**src/rtl/branch_redirect_ctrl.sv**
```systemverilog
// branch_redirect_ctrl
// Sequences the PC redirect that follows a taken branch or jump resolved in EX.
// A taken branch is accepted only while the controller is idle. Its target is
// latched, and the PC is loaded once the I-side fetch is no longer busy. The
// wrong-path IF/ID and ID/EX contents are squashed around the redirect. Two
// saturating performance counters track accepted redirects and the cycles
// spent waiting on the fetch.
module branch_redirect_ctrl #(
  parameter int unsigned SQUASH_CYCLES = 1,   // extra IF/ID flush cycles after load_pc (0..7)
  parameter int unsigned COUNT_W       = 16   // performance counter width
) (
  input  logic               clk,
  input  logic               reset,
  input  logic               ex_valid,
  input  logic               branch_enable,
  input  logic [15:0]        br_addr,
  input  logic [1:0]         pcmux_sel,
  input  logic               mem_stall,
  input  logic               if_busy,
  input  logic               cnt_clear,
  output logic               load_pc,
  output logic [15:0]        pc_redirect,
  output logic [1:0]         pc_redirect_sel,
  output logic               flush_if_id,
  output logic               flush_id_ex,
  output logic               stall_fetch,
  output logic               redirect_pending,
  output logic [COUNT_W-1:0] br_taken_cnt,
  output logic [COUNT_W-1:0] redirect_wait_cnt
);

  typedef enum logic [1:0] {
    IDLE       = 2'd0,
    WAIT_FETCH = 2'd1,
    REDIRECT   = 2'd2,
    SQUASH     = 2'd3
  } state_t;

  localparam int unsigned      SQ_LOAD = (SQUASH_CYCLES == 0) ? 0 : SQUASH_CYCLES - 1;
  localparam logic [2:0]       SQ_INIT = 3'(SQ_LOAD);
  localparam logic [COUNT_W-1:0] CNT_MAX = '1;
  localparam logic [COUNT_W-1:0] CNT_ONE = {{(COUNT_W-1){1'b0}}, 1'b1};

  state_t             state_q, state_d;
  logic [2:0]         squash_cnt_q;
  logic [15:0]        target_q;
  logic [1:0]         sel_q;
  logic               load_pc_q;
  logic               stall_fetch_q;
  logic               pending_q;
  logic [COUNT_W-1:0] br_taken_cnt_q;
  logic [COUNT_W-1:0] wait_cnt_q;
  logic               accept;

  // Reset is folded into accept so that a branch presented during reset
  // neither flushes nor counts. Reset therefore always wins.
  assign accept = ~reset & (state_q == IDLE) & ex_valid & branch_enable & ~mem_stall;

  // Next-state decision for the redirect sequencer
  always_comb begin
    // NOTE: default first so every path assigns state_d; otherwise a latch is inferred.
    state_d = state_q;
    unique case (state_q)
      IDLE: begin
        if (accept) state_d = if_busy ? WAIT_FETCH : REDIRECT;
      end
      WAIT_FETCH: begin
        if (!if_busy) state_d = REDIRECT;
      end
      REDIRECT: begin
        state_d = (SQUASH_CYCLES == 0) ? IDLE : SQUASH;
      end
      SQUASH: begin
        if (squash_cnt_q == 3'd0) state_d = IDLE;
      end
    endcase
  end

  // FSM state, target latches, squash countdown and registered status outputs
  always_ff @(posedge clk) begin
    if (reset) begin
      // NOTE: the target latches are reset too, so a dropped redirect leaves no stale target behind.
      state_q       <= IDLE;
      squash_cnt_q  <= 3'd0;
      target_q      <= 16'h0000;
      sel_q         <= 2'b00;
      load_pc_q     <= 1'b0;
      stall_fetch_q <= 1'b0;
      pending_q     <= 1'b0;
    end else begin
      // NOTE: non-blocking assignments keep every register sampling pre-edge values.
      state_q       <= state_d;
      load_pc_q     <= (state_d == REDIRECT);
      stall_fetch_q <= (state_d == WAIT_FETCH);
      pending_q     <= (state_d != IDLE);
      if (accept) begin
        target_q <= br_addr;
        sel_q    <= pcmux_sel;
      end
      if (state_q == REDIRECT) begin
        squash_cnt_q <= SQ_INIT;
      end else if (state_q == SQUASH && squash_cnt_q != 3'd0) begin
        squash_cnt_q <= squash_cnt_q - 3'd1;
      end
    end
  end

  // Saturating count of accepted redirects; a clear beats an increment
  always_ff @(posedge clk) begin
    if (reset || cnt_clear) begin
      br_taken_cnt_q <= '0;
    end else if (accept && br_taken_cnt_q != CNT_MAX) begin
      br_taken_cnt_q <= br_taken_cnt_q + CNT_ONE;
    end
  end

  // Saturating count of cycles spent waiting for the fetch to go idle
  always_ff @(posedge clk) begin
    if (reset || cnt_clear) begin
      wait_cnt_q <= '0;
    end else if (state_q == WAIT_FETCH && wait_cnt_q != CNT_MAX) begin
      wait_cnt_q <= wait_cnt_q + CNT_ONE;
    end
  end

  assign load_pc           = load_pc_q;
  assign pc_redirect       = load_pc_q ? target_q : 16'h0000;
  assign pc_redirect_sel   = load_pc_q ? sel_q : 2'b00;
  assign stall_fetch       = stall_fetch_q;
  assign redirect_pending  = pending_q;
  assign flush_if_id       = accept | (state_q != IDLE);
  assign flush_id_ex       = accept | (state_q == WAIT_FETCH) | (state_q == REDIRECT);
  assign br_taken_cnt      = br_taken_cnt_q;
  assign redirect_wait_cnt = wait_cnt_q;

endmodule

```
**config.mk**
```make
export PLATFORM = asap7
export DESIGN_NAME = branch_redirect_ctrl
export DESIGN_NICKNAME = d
export VERILOG_FILES = /design/src/rtl/branch_redirect_ctrl.sv
export SDC_FILE = /design/constraint.sdc
export NUM_CORES = 1
export LEC_CHECK = 0
export BUFFER_PORTS_ARGS = -buffer_cell BUFx2_ASAP7_75t_R
export CAP_MARGIN = 20
export CORE_AREA = 2 2 11.1 11.3
export CORNER = BC
export DETAILED_ROUTE_END_ITERATION = 8
export DIE_AREA = 0 0 13.1 13.3
export GPL_TIMING_DRIVEN = 0
export PLACE_DENSITY = 0.76
export REMOVE_ABC_BUFFERS = 1
export SLEW_MARGIN = 20
export SYNTH_ARGS = -nofsm -noshare
export SYNTH_HDL_FRONTEND = slang
export SYNTH_SLANG_ARGS = --single-unit
```
**constraint.sdc**
```tcl
# times in ps, capacitances in fF
create_clock -name clk -period 250 [get_ports clk]
set_clock_uncertainty 5 [all_clocks]
set_input_delay 25 -clock clk [delete_from_list [all_inputs] [get_ports clk]]
set_output_delay 25 -clock clk [all_outputs]
set_load 2 [all_outputs]
```
# After elaboration in Yosys (flattened, before gate mapping)
# Cells that the tools add are included.
[totals]
register_bits = 58
inputBits = 25
output_inout_bits = 55
wordCells = 45
[classes]
n_addsub = 3
n_eq_ne = 7
muxes = 7
bitwise_logic = 9
reduce_logical = 10
[ops]
columns = ["operator", "count"]
rows = [
  ["$add A16 B1 Y16 const B", 2],
  ["$ne A16 B16 Y1 const B", 2],
  ["$mux W16", 1],
  ["$mux W2", 5],
  ["$pmux W2 S4", 1],
  ["$eq A2 B2 Y1 const B", 3],
  ["$and A1 B1 Y1", 4],
  ["$eq A2 B1 Y1 const B", 2],
  ["$reduce_bool A2 Y1", 2],
  ["$logic_and A1 B1 Y1", 3],
  ["$logic_not A3 Y1", 1],
  ["$or A1 B1 Y1", 3],
  ["$reduce_bool A3 Y1", 1],
  ["$sub A3 B1 Y3 const B", 1],
  ["$logic_not A2 Y1", 1],
  ["$not A1 Y1", 2],
  ["$reduce_or A2 Y1", 1],
  ["$logic_or A1 B1 Y1", 1],
]

# Longest topological paths before layout
# Gate-level depths: netlist of the first run.
[depth]
word_depth = 8
mapped_depth = 8

# Worst setup path after synthesis of the first run
# Ideal clock, no wire load.
[synth_path]
kind = "register -> register"
from = "register wait_cnt_q[0], in the netlist redirect_wait_cnt[0]"
to = "register wait_cnt_q[11], in the netlist redirect_wait_cnt[11]"
setup_time_ps = 14.9
t_arrival_ps = 178.7
setup_slack_ps = 51.5
stages_incl_launch_ff = 7
path_cell_list = "DFFHQNx1 OR4x1 OR3x1 AO21x1 BUFx6f OR4x1 AOI21x1"
[synth_via]
elab_chain_cells = 2
word_cells_on_any_way = 3
cone_classes = "add/sub (1); eq/ne (1); reduce/logical (1)"
[synth_rtl]
columns = ["element", "line", "rtl"]
rows = [
  ["start, declared", "52", "logic [COUNT_W-1:0] wait_cnt_q;"],
  ["start signal, assigned", "122", "wait_cnt_q <= wait_cnt_q + CNT_ONE;"],
  ["parallel branches: the longest is 2 deep, another holds $add A16 B1 Y16", "--", ""],
]
# Parallel ways; which one is timed is not known.
# A chain may end at the register's enable or synchronous reset.

# Worst setup path in the final report of the first run
[layout_path]
from = "register state_q[1]"
to = "register br_taken_cnt_q[5], in the netlist br_taken_cnt[5]"
[layout_via]
elab_chain_cells = 6
[layout_rtl]
columns = ["element", "line", "rtl"]
rows = [
  ["start, declared", "44", "state_t state_q, state_d;"],
  ["start signal, assigned", "92", "state_q <= state_d;"],
  ["$logic_not A2 Y1", "57", "assign accept = ~reset & (state_q == IDLE) & ex_valid & branch_enable & ~mem_stall;"],
  ["$and A1 B1 Y1 (4 in series)", "57", ""],
  ["$logic_and A1 B1 Y1", "112", "end else if (accept && br_taken_cnt_q != CNT_MAX) begin"],
  ["end signal, assigned", "113", "br_taken_cnt_q <= br_taken_cnt_q + CNT_ONE;"],
  ["end, declared", "51", "logic [COUNT_W-1:0] br_taken_cnt_q;"],
]
# No other way between the ends.

==> out/qor.yml, run 1 <==
status:
  status: "completed"
sta:
  worst_slew_pin_slew_ps: 149
  fin_crit_ps: 231
  finalCritPeriodShare: 0.926
  final-setup-viol-count: 0
  slew_headroom: 0.535
  final-hold-violation-count: 0
  timing.fmax_mhz: 4320
  rsz0062_at_grt: "no"
  holdWs_ps: 2.69
  drv_slew: 0
  worst_slack_ps: 18.6
routing:
  drtIter0Drc: 153
  wl_per_cell_um: 1.70
  antenna_left: 0
  wl_m2_um: 321
  dr.pass1.iters: 4
  wl_m4_um: 74
  via_count: 3050
  drt_wl_total_um: 826
  m3_length_um: 386
  via_per_inst: 6.26
  drc_errors: 0
clock_network:
  path_clk_slew_ps: 23
  cts_buffers: 9
  clock_latency_ps: 44
  cts_buffer_depth: 2
  clock_sinks: 58
  tritoncts: "built"
  h-tree-depth: 3
  cts_root_buffer: "BUFx2"
place:
  dp_slack_ps: -37.5
  dp_hpwl_um: 613
  port_buffers: 79
  placedCellCount: 442
  gp_congestion: 0.544
synth:
  synth.ff_latch_count: 58
  yosysSeqAreaShare: 0.418
  synthArstFlopShare: 0
  syn_inst: 313
  ys_types: 33
  synth.most_common_cell: "DFFHQNx1"
  synth_ff_type: "DFFHQNx1"
  yosysTopAreaCellShare: 0.418
  synth_warnings: 1
  syn_area_per_cell_um2: 0.129
  synth.area.top_cells: "DFFHQNx1 (42%), OA211x2 (7.5%), NAND2x1 (7.1%)"
  synthTopCellsByCount: "DFFHQNx1 (58), INVx1 (41), NAND2x1 (33)"
  yosysTopAreaCell: "DFFHQNx1"
  synth_area_um2: 40.5
critical_path:
  end_kind: "flop"
  worstPathRequired_ps: 281
  crit_type: "reg2reg"
  critPathMaxFanout: 18
  arrival_ps: 262
  cp-start-kind: "flop"
floorplan:
  die_area_um2: 174
  io_pins: 80
  die_h_um: 13.3
  die_x_um: 13.1
  core_area_um2: 80.4
  start_util: 0.504
  rows: 33
job:
  drv_cap: 0
global_routing:
  grt_util_all_layers: 0.0578
  grt_pass1_wl_mm: 1.34
  grt_overflow_total: 0
  grt_max_degree: 29
  grt_pass1_vias: 2899
layout:
  diodes: 0
  fin_nets: 441
  final_util: 0.629
  synthToLayoutAreaGrowth_pct: 25.0
  seq_area_um2: 16.9
  stdcell_count: 487
  multi_input_area_um2: 19.8
  drive_gt1_frac: 0.447
  num-fill-cells: 447
power:
  vdd_drop_max_v: 0.00368
  leakage_nw: 31.9
  powerDensity_mw_per_mm2: 13400
hold_path:
  hold_path.class: "in2reg"
==> power by group <==
group	switching [mW]	internal (mW)	total (mW)	leakage, nW
clock	0.125	0.140	0.265	1.20
sequential	0.00555	0.355	0.361	9.64
combinational	0.0238	0.0275	0.0513	21.1
total	0.154	0.522	0.677	31.9
==> flip-flops by register name (all words and copies together) (netlist names) <==
name / cells
load_pc: 1
redirect_wait_cnt: 16
target_q: 16
stall_fetch: 1
squash_cnt_q: 3
state_q: 2
sel_q: 2
br_taken_cnt: 16
redirect_pending: 1
==> per-layer routing <==
metal / track usage / part of all wire / vias to the layer above
M1: - / - / 1258
M2: 0.126 / 0.39 / 1568
M3: 0.108 / 0.47 / 171
M4: 0.0235 / 0.090 / 53
M5: 0.0258 / 0.053 / 0
M6: 0 / 0 / 0
M7: 0 / 0 / -
==> placed cells by master, fill, tap and decap left out <==
master / n
BUFx2: 112
DFFHQNx1: 56
INVx1: 41
NAND2x1: 33
NOR2x1: 26
OA211x2: 26
OR3x1: 14
AND3x1: 13
OR4x1: 12
OAI21x1: 11
AO21x1: 8
AND2x2: 7
AOI21x1: 7
BUFx3: 7
OR2x2: 5
OR5x1: 5
OR4x2: 4
OA21x2: 3
OR2x4: 3
BUFx4f: 3
XNOR2x1: 2
AND2x4: 2
AND3x2: 2
XNOR2x2: 2
OAI22x1: 2
BUFx12: 2
BUFx10: 2
DFFHQNx2: 2
INVx3: 1
INVx2: 1
OR5x2: 1
OR3x4: 1
AO21x2: 1
AO31x2: 1
AND5x1: 1
AOI211x1: 1
AND4x1: 1
==> area by class of cell <==
class | instances | share of cell area
multi-input cells | 194 | 0.391
flip-flops and latches | 58 | 0.335
well taps | 66 | 0.0381
inverters | 43 | 0.0381
clock buffers | 16 | 0.0320
repair buffers | 110 | 0.166
==> path summary, 6_finish.rpt <==
path / slack, ps / cells after the start / from / endpoint
worst max-delay path: 19 / 6 / state_q[1] / br_taken_cnt[5]
worst max register to register: 19 / 6 / state_q[1] / br_taken_cnt[5]
worst min-delay path: 3 / 3 / reset / squash_cnt_q[0]
worst min register to register: 35 / 1 / br_taken_cnt[15] / br_taken_cnt[15]
==> critical path, cell delays in order (launching register included) <==
cell and delay [ps]:
DFFHQNx2 46, INVx2 15, OR5x2 51, BUFx10 25, AO21x2 36, OAI21x1 15
OA211x2 21
==> cells by family (layout without fill, tap and decap cells) <==
| logic type | Yosys count | count (layout) | synth area share |
|---|---|---|---|
| simple gates | 130 | 130 | 0.300 |
| compound gates | 60 | 60 | 0.171 |
| xor+xnor | 4 | 4 | 0.0166 |
| flops | 58 | 58 | 0.418 |
| buf+inv | 61 | 169 | 0.0937 |
==> metrics by stage <==
step	total power, mW	setup TNS, ps	cell area [um2]
final	0.677	0	50.6
after global routing	0.694	0	50.6
after CTS	0.677	0	50.1
after detailed placement	0.417	-411	46.7
after global placement	0.416	-2140	46.3
after floorplan	0.401	-1269	38.6
==> timing repair <==
action,in CTS,in global routing
setup endpoints to repair,16,3
hold buffers,22,0
setup buffers,1,6
pin swaps,1,1
endpoints found under the hold margin,26,0
gates resized for setup,3,0
Power figures use the tool's default switching activity.
==> inputs of run 2 (changes only) <==
Clock period 250 ps to 255 ps, I/O delays scaled along.
==> run 2 against run 1 <==
Effect of this change:
- sequential share of layout area rose by 0.35 points
- hold slack improved by 0.31 ps
- first-iteration DRC count fell by 11%
- routed wire length fell by 0.12%
- sequential power fell by 2%
- critical path type unchanged
- largest cell class unchanged
==> out/qor.yml, run 2 (synthesized netlist as in run 1, its figures left out) <==
routing:
  wl_m4_um: 75  # +1.4%
  wl_m2_um: 320  # -0.31%
  dr.pass1.iters: 2  # -2
  drtIter0Drc: 136  # -11%
  m3_length_um: 386  # unchanged
  via_per_inst: 6.35  # +1.4%
  drt_wl_total_um: 825  # -0.12%
  antenna_left: 0  # unchanged
  wl_per_cell_um: 1.72  # +1.1%
  drc_errors: 0  # unchanged
  via_count: 3056  # +0.20%
critical_path:
  crit_type: "reg2reg"
  crit_chain: "INVx3 -> OR5x2 -> BUFx10 -> AO21x2 -> OAI21x1 -> OA211x2"
  arrival_ps: 278  # +16 ps
  critPathMaxFanout: 18  # unchanged
  worst_path_max_delay_cell: "DFFHQNx2"
  slowest_delay_ps: 59  # +7 ps
  end_kind: "flop"
  cp-start-kind: "flop"
  path_delay_family: "compound AO/OA/AOI/OAI gates"
  cp_num_buf_inv: 2  # unchanged
  worstPathRequired_ps: 286  # +5 ps
global_routing:
  grt_pass1_wl_mm: 1.34  # unchanged
  grt_overflow_total: 0  # unchanged
  grt_max_degree: 29  # unchanged
  grt_util_all_layers: 0.0578  # unchanged
  grt_pass1_vias: 2899  # unchanged
hold_path:
  hold_path.class: "in2reg"
sta:
  worst_slack_ps: 7.85  # -10.7 ps
  timing.fmax_mhz: 4050  # -6.4%
  final-setup-viol-count: 0  # unchanged
  drv_slew: 0  # unchanged
  fin_crit_ps: 247  # +15.7 ps
  final-hold-violation-count: 0  # unchanged
  rsz0062_at_grt: "no"
  finalCritPeriodShare: 0.969  # +0.0436
  slew_headroom: 0.529  # -0.00556
  worst_slew_pin_slew_ps: 151  # +1.78 ps
clock_network:
  path_clk_slew_ps: 23  # about the same
  cts_root_buffer: "BUFx2"
  cts_buffer_depth: 2  # unchanged
  tritoncts: "built"
  h-tree-depth: 3  # unchanged
  clock_sinks: 58  # unchanged
  clock_latency_ps: 44  # about the same
  cts_buffers: 9  # unchanged
floorplan:
  start_util: 0.504  # unchanged
  die_area_um2: 174  # unchanged
  die_h_um: 13.3  # unchanged
  die_x_um: 13.1  # unchanged
  rows: 33  # unchanged
  core_area_um2: 80.4  # unchanged
  io_pins: 80  # unchanged
layout:
  synthToLayoutAreaGrowth_pct: 23.7
  fin_nets: 435  # -1.4%
  diodes: 0  # unchanged
  most-common-layout-cells: "BUFx2 (112), DFFHQNx1 (56), INVx1 (41)"
  stdcell_count: 481  # -1.2%
  num-fill-cells: 448  # +0.22%
  final_common_cell: "BUFx2"
  drive_gt1_frac: 0.439  # -0.00800
power:
  vdd_drop_max_v: 0.00360  # -2.0%
  power.share.switching: 0.228  # +0.000443
  leakage_nw: 31.1  # -2.7%
  pwr-share-clk: 0.392  # about the same
  switchingPower_mw: 0.151  # -2.0%
  p_seq_frac: 0.535  # +0.002
  p_int_mw: 0.511  # -2.2%
  p_comb_frac: 0.073  # -0.003
  powerDensity_mw_per_mm2: 13200  # -1.1%
status:
  status: "completed"
place:
  gp_congestion: 0.544  # unchanged
  placedCellCount: 442  # unchanged
  dp_slack_ps: -32.5  # +5.00 ps
  port_buffers: 79  # unchanged
  dp_hpwl_um: 613  # unchanged
job:
  drv_cap: 0  # unchanged
-- run 2: cell types whose count changed in the layout (fill, tap and decap cells not counted), sizes merged --
cell / before / now
BUF: 126 / 120
-- run 2: power by group through the flow --
| stage | combinational, mW | sequential [mW] | clock [mW] |
|---|---|---|---|
| after floorplan | 0.0252 | 0.368 | 0 |
| after global placement | 0.0397 | 0.368 | 0 |
| after detailed placement | 0.0401 | 0.368 | 0 |
| after CTS | 0.0486 | 0.354 | 0.261 |
| after global routing | 0.0508 | 0.354 | 0.274 |
| final | 0.0484 | 0.354 | 0.260 |
-- run 2: layout make-up --
class	count	area (um2)	share of cell area
sequential	58	16.9	0.338
multi-input combinational	194	19.8	0.395
clock buffer	16	1.62	0.0323
timing repair buffer	104	7.86	0.157
tap	66	1.92	0.0385
inverter	43	1.92	0.0385
-- run 2: path summary, 6_finish.rpt --
check | start | depth (start not counted) | to | slack (ps)
max | state_q[0] | 6 | br_taken_cnt[5] | 8
min | reset | 3 | squash_cnt_q[0] | 3
max reg2reg | state_q[0] | 6 | br_taken_cnt[5] | 8
min reg2reg | br_taken_cnt[15] | 1 | br_taken_cnt[15] | 35
-- run 2: metrics by stage --
step,cell area [um2],hold slack [ps],util,TNS [ps],total power [mW]
after floorplan,38.6,16.8,-,-1099,0.393
after global placement,46.3,33.5,0.576,-1970,0.408
after detailed placement,46.7,34.5,0.581,-332,0.409
after CTS,50.0,2.98,0.623,0,0.664
after global routing,50.1,1.82,0.623,0,0.679
final,50.1,3.00,0.623,0,0.662
-- run 2: worst reg2reg max path, stage by stage, from the launching register on --
cell and delay [ps]:
DFFHQNx2 59, INVx3 11, OR5x2 53, BUFx10 32, AO21x2 39, OAI21x1 18, OA211x2 21
-- run 2: repair_timing --
item,4_1_cts,5_1_grt
endpoints found under the hold margin,26,0
cloned,0,0
pin swaps,1,0
setup buffers,1,0
resized for setup,2,1
endpoints found under the setup margin,16,6
hold buffers,22,0
-- run 2: per-layer routing --
layer	share of wire	track usage	vias to the layer above
M5	0.052	0.0258	0
M4	0.091	0.0235	54
M7	0	0	-
M1	-	-	1246
M3	0.47	0.108	166
M2	0.39	0.126	1590
M6	0	0	0
==> inputs of run 3 (changes only) <==
Settings changed: CORE_AREA 2 2 11.1 11.3 to 2 2 9 14.3, DIE_AREA 0 0 13.1 13.3 to 0 0 11 16.3, PLACE_DENSITY 0.76 to 0.74.
==> run 3 against run 2 <==
Effect of this change:
- core utilization hardly changed
- first-iteration DRC count is 29% lower
- flip-flop and latch count stayed put
- critical path type unchanged
- highest routed layer unchanged
==> out/qor.yml, run 3 (synthesized netlist as in run 1, its figures left out) <==
global_routing:
  grt_overflow_total: 0  # unchanged
  grt_util_all_layers: 0.0583  # +0.000422
  grt_max_degree: 29  # unchanged
  use_m3: 0.111  # +0.00294
  busiest_layer: "M2"
  m2_usage: 0.123  # -0.00305
  grt_pass1_vias: 2918  # +0.66%
  grt_pass1_wl_mm: 1.39  # +3.9%
  use_m4: 0.0223  # -0.00112
sta:
  holdWs_ps: 3.10  # +0.104 ps
  worst_slack_ps: 15.6  # +7.77 ps
  final-setup-viol-count: 0  # unchanged
  rsz0062_at_grt: "no"
  fin_crit_ps: 239  # -7.77 ps
  drv_slew: 0  # unchanged
  slew_headroom: 0.506  # -0.0232
  finalCritPeriodShare: 0.939  # -0.0305
  final-hold-violation-count: 0  # unchanged
  timing.fmax_mhz: 4180  # +3.2%
  worst_slew_pin_slew_ps: 158  # +7.42 ps
status:
  status: "completed"
layout:
  stdcell_area_um2: 51.1  # +2.2%
  fin_nets: 439  # +0.92%
  synthToLayoutAreaGrowth_pct: 26.3
  stdcell_count: 506  # +5.2%
  final_common_cell: "BUFx2"
  diodes: 0  # unchanged
  most-common-layout-cells: "BUFx2 (102), DFFHQNx1 (56), INVx1 (41)"
  drive_gt1_frac: 0.443  # +0.00403
  num-fill-cells: 451  # +0.67%
floorplan:
  die_area_um2: 179  # +2.9%
  io_pins: 80  # unchanged
  rows: 44  # +33%
  start_util: 0.493  # -0.0108
  die_h_um: 16.3  # +23%
  core_area_um2: 82.1  # +2.2%
  die_x_um: 11  # -16%
clock_network:
  cts_buffers: 9  # unchanged
  h-tree-depth: 3  # unchanged
  cts_buffer_depth: 2  # unchanged
  cts_root_buffer: "BUFx4"
  clock_latency_ps: 46  # about the same
  tritoncts: "built"
  clock_sinks: 58  # unchanged
  path_clk_slew_ps: 15  # -8 ps
critical_path:
  worstReg2RegStart: "state_q[1]"
  arrival_ps: 278  # about the same
  worstPathRequired_ps: 294  # +8 ps
  crit_path_start: "state_q[1]"
  cp-start-kind: "flop"
  end_kind: "flop"
  critPathMaxFanout: 20  # +2
  crit_type: "reg2reg"
routing:
  drc_errors: 0  # unchanged
  via_per_inst: 5.91  # -6.9%
  wl_per_cell_um: 1.68  # -1.9%
  drtIter0Drc: 96  # -29%
  dr.pass1.iters: 3  # +1
  antenna_left: 0  # unchanged
  drt_wl_total_um: 851  # +3.2%
  via_count: 2992  # -2.1%
place:
  dp_slack_ps: -45.1  # -12.6 ps
  placed_area_um2: 47.4  # +1.5%
  port_buffers: 79  # unchanged
  placedCellCount: 464  # +5.0%
  gp_congestion: 0.535  # -1.6%
  dp_hpwl_um: 636  # +3.7%
power:
  vdd_drop_max_v: 0.00273  # -24%
  powerDensity_mw_per_mm2: 13200  # -0.53%
  leakage_nw: 31.9  # +2.6%
job:
  drv_cap: 0  # unchanged
hold_path:
  hp-start: "if_busy"
  hold_path.class: "in2reg"
==> run 3: cell types whose count changed in the layout (fill, tap and decap cells not counted) <==
cell | previous run | this run
BUFx10 | 2 | 0
BUFx12 | 2 | 3
BUFx2 | 112 | 102
BUFx3 | 1 | 5
BUFx4 | 0 | 9
INVx3 | 1 | 2
==> run 3: repair_timing <==
action	4_1_cts	5_1_grt
pin swaps	0	1
hold buffers	21	1
setup buffers	2	3
endpoints found under the hold margin	23	1
resized for setup	3	0
endpoints found under the setup margin	23	2
==> run 3: final timing paths <==
kind	end	slack, ps	depth (start not counted)
setup reg to reg	br_taken_cnt[10]	16	7
hold / removal	load_pc	3	4
setup / recovery	br_taken_cnt[10]	16	7
hold reg to reg	br_taken_cnt[15]	35	1
==> run 3: routing by layer <==
metal / part of all wire / routed length (um) / vias up
M1: - / - / 1253
M6: 0 / 0 / 0
M4: 0.079 / 67 / 43
M3: 0.47 / 396 / 169
M2: 0.40 / 337 / 1527
M7: 0 / 0 / -
M5: 0.058 / 49 / 0
==> run 3: through the flow <==
step / total power [mW] / TNS (ps) / util
floorplan: 0.393 / -1099 / -
global placement: 0.408 / -2168 / 0.572
detailed placement: 0.409 / -401 / 0.577
CTS: 0.676 / 0 / 0.619
global route: 0.690 / 0 / 0.623
finish: 0.673 / 0 / 0.623
==> run 3: layout make-up <==
type	instances	area [um2]	area share
multi-input cells	194	19.8	0.387
flip-flops and latches	58	16.9	0.331
repair buffers	108	8.27	0.162
well taps	88	2.57	0.0502
inverters	43	1.92	0.0376
clock buffers	14	1.57	0.0308
clock inverters	1	0.0729	0.00143
==> run 3: critical path, cell delays in order (launching register included) <==
cell and delay [ps]:
DFFHQNx2 45, INVx2 14, OR5x2 43, BUFx12 26, BUFx12 25, OR5x1 39, XNOR2x1 19, AND2x4 14
==> run 3: power breakdown <==
part	total [mW]	switching (mW)	internal [mW]
clock network	0.267	0.122	0.145
logic	0.0500	0.0233	0.0268
registers	0.356	0.00530	0.350
total	0.673	0.150	0.522
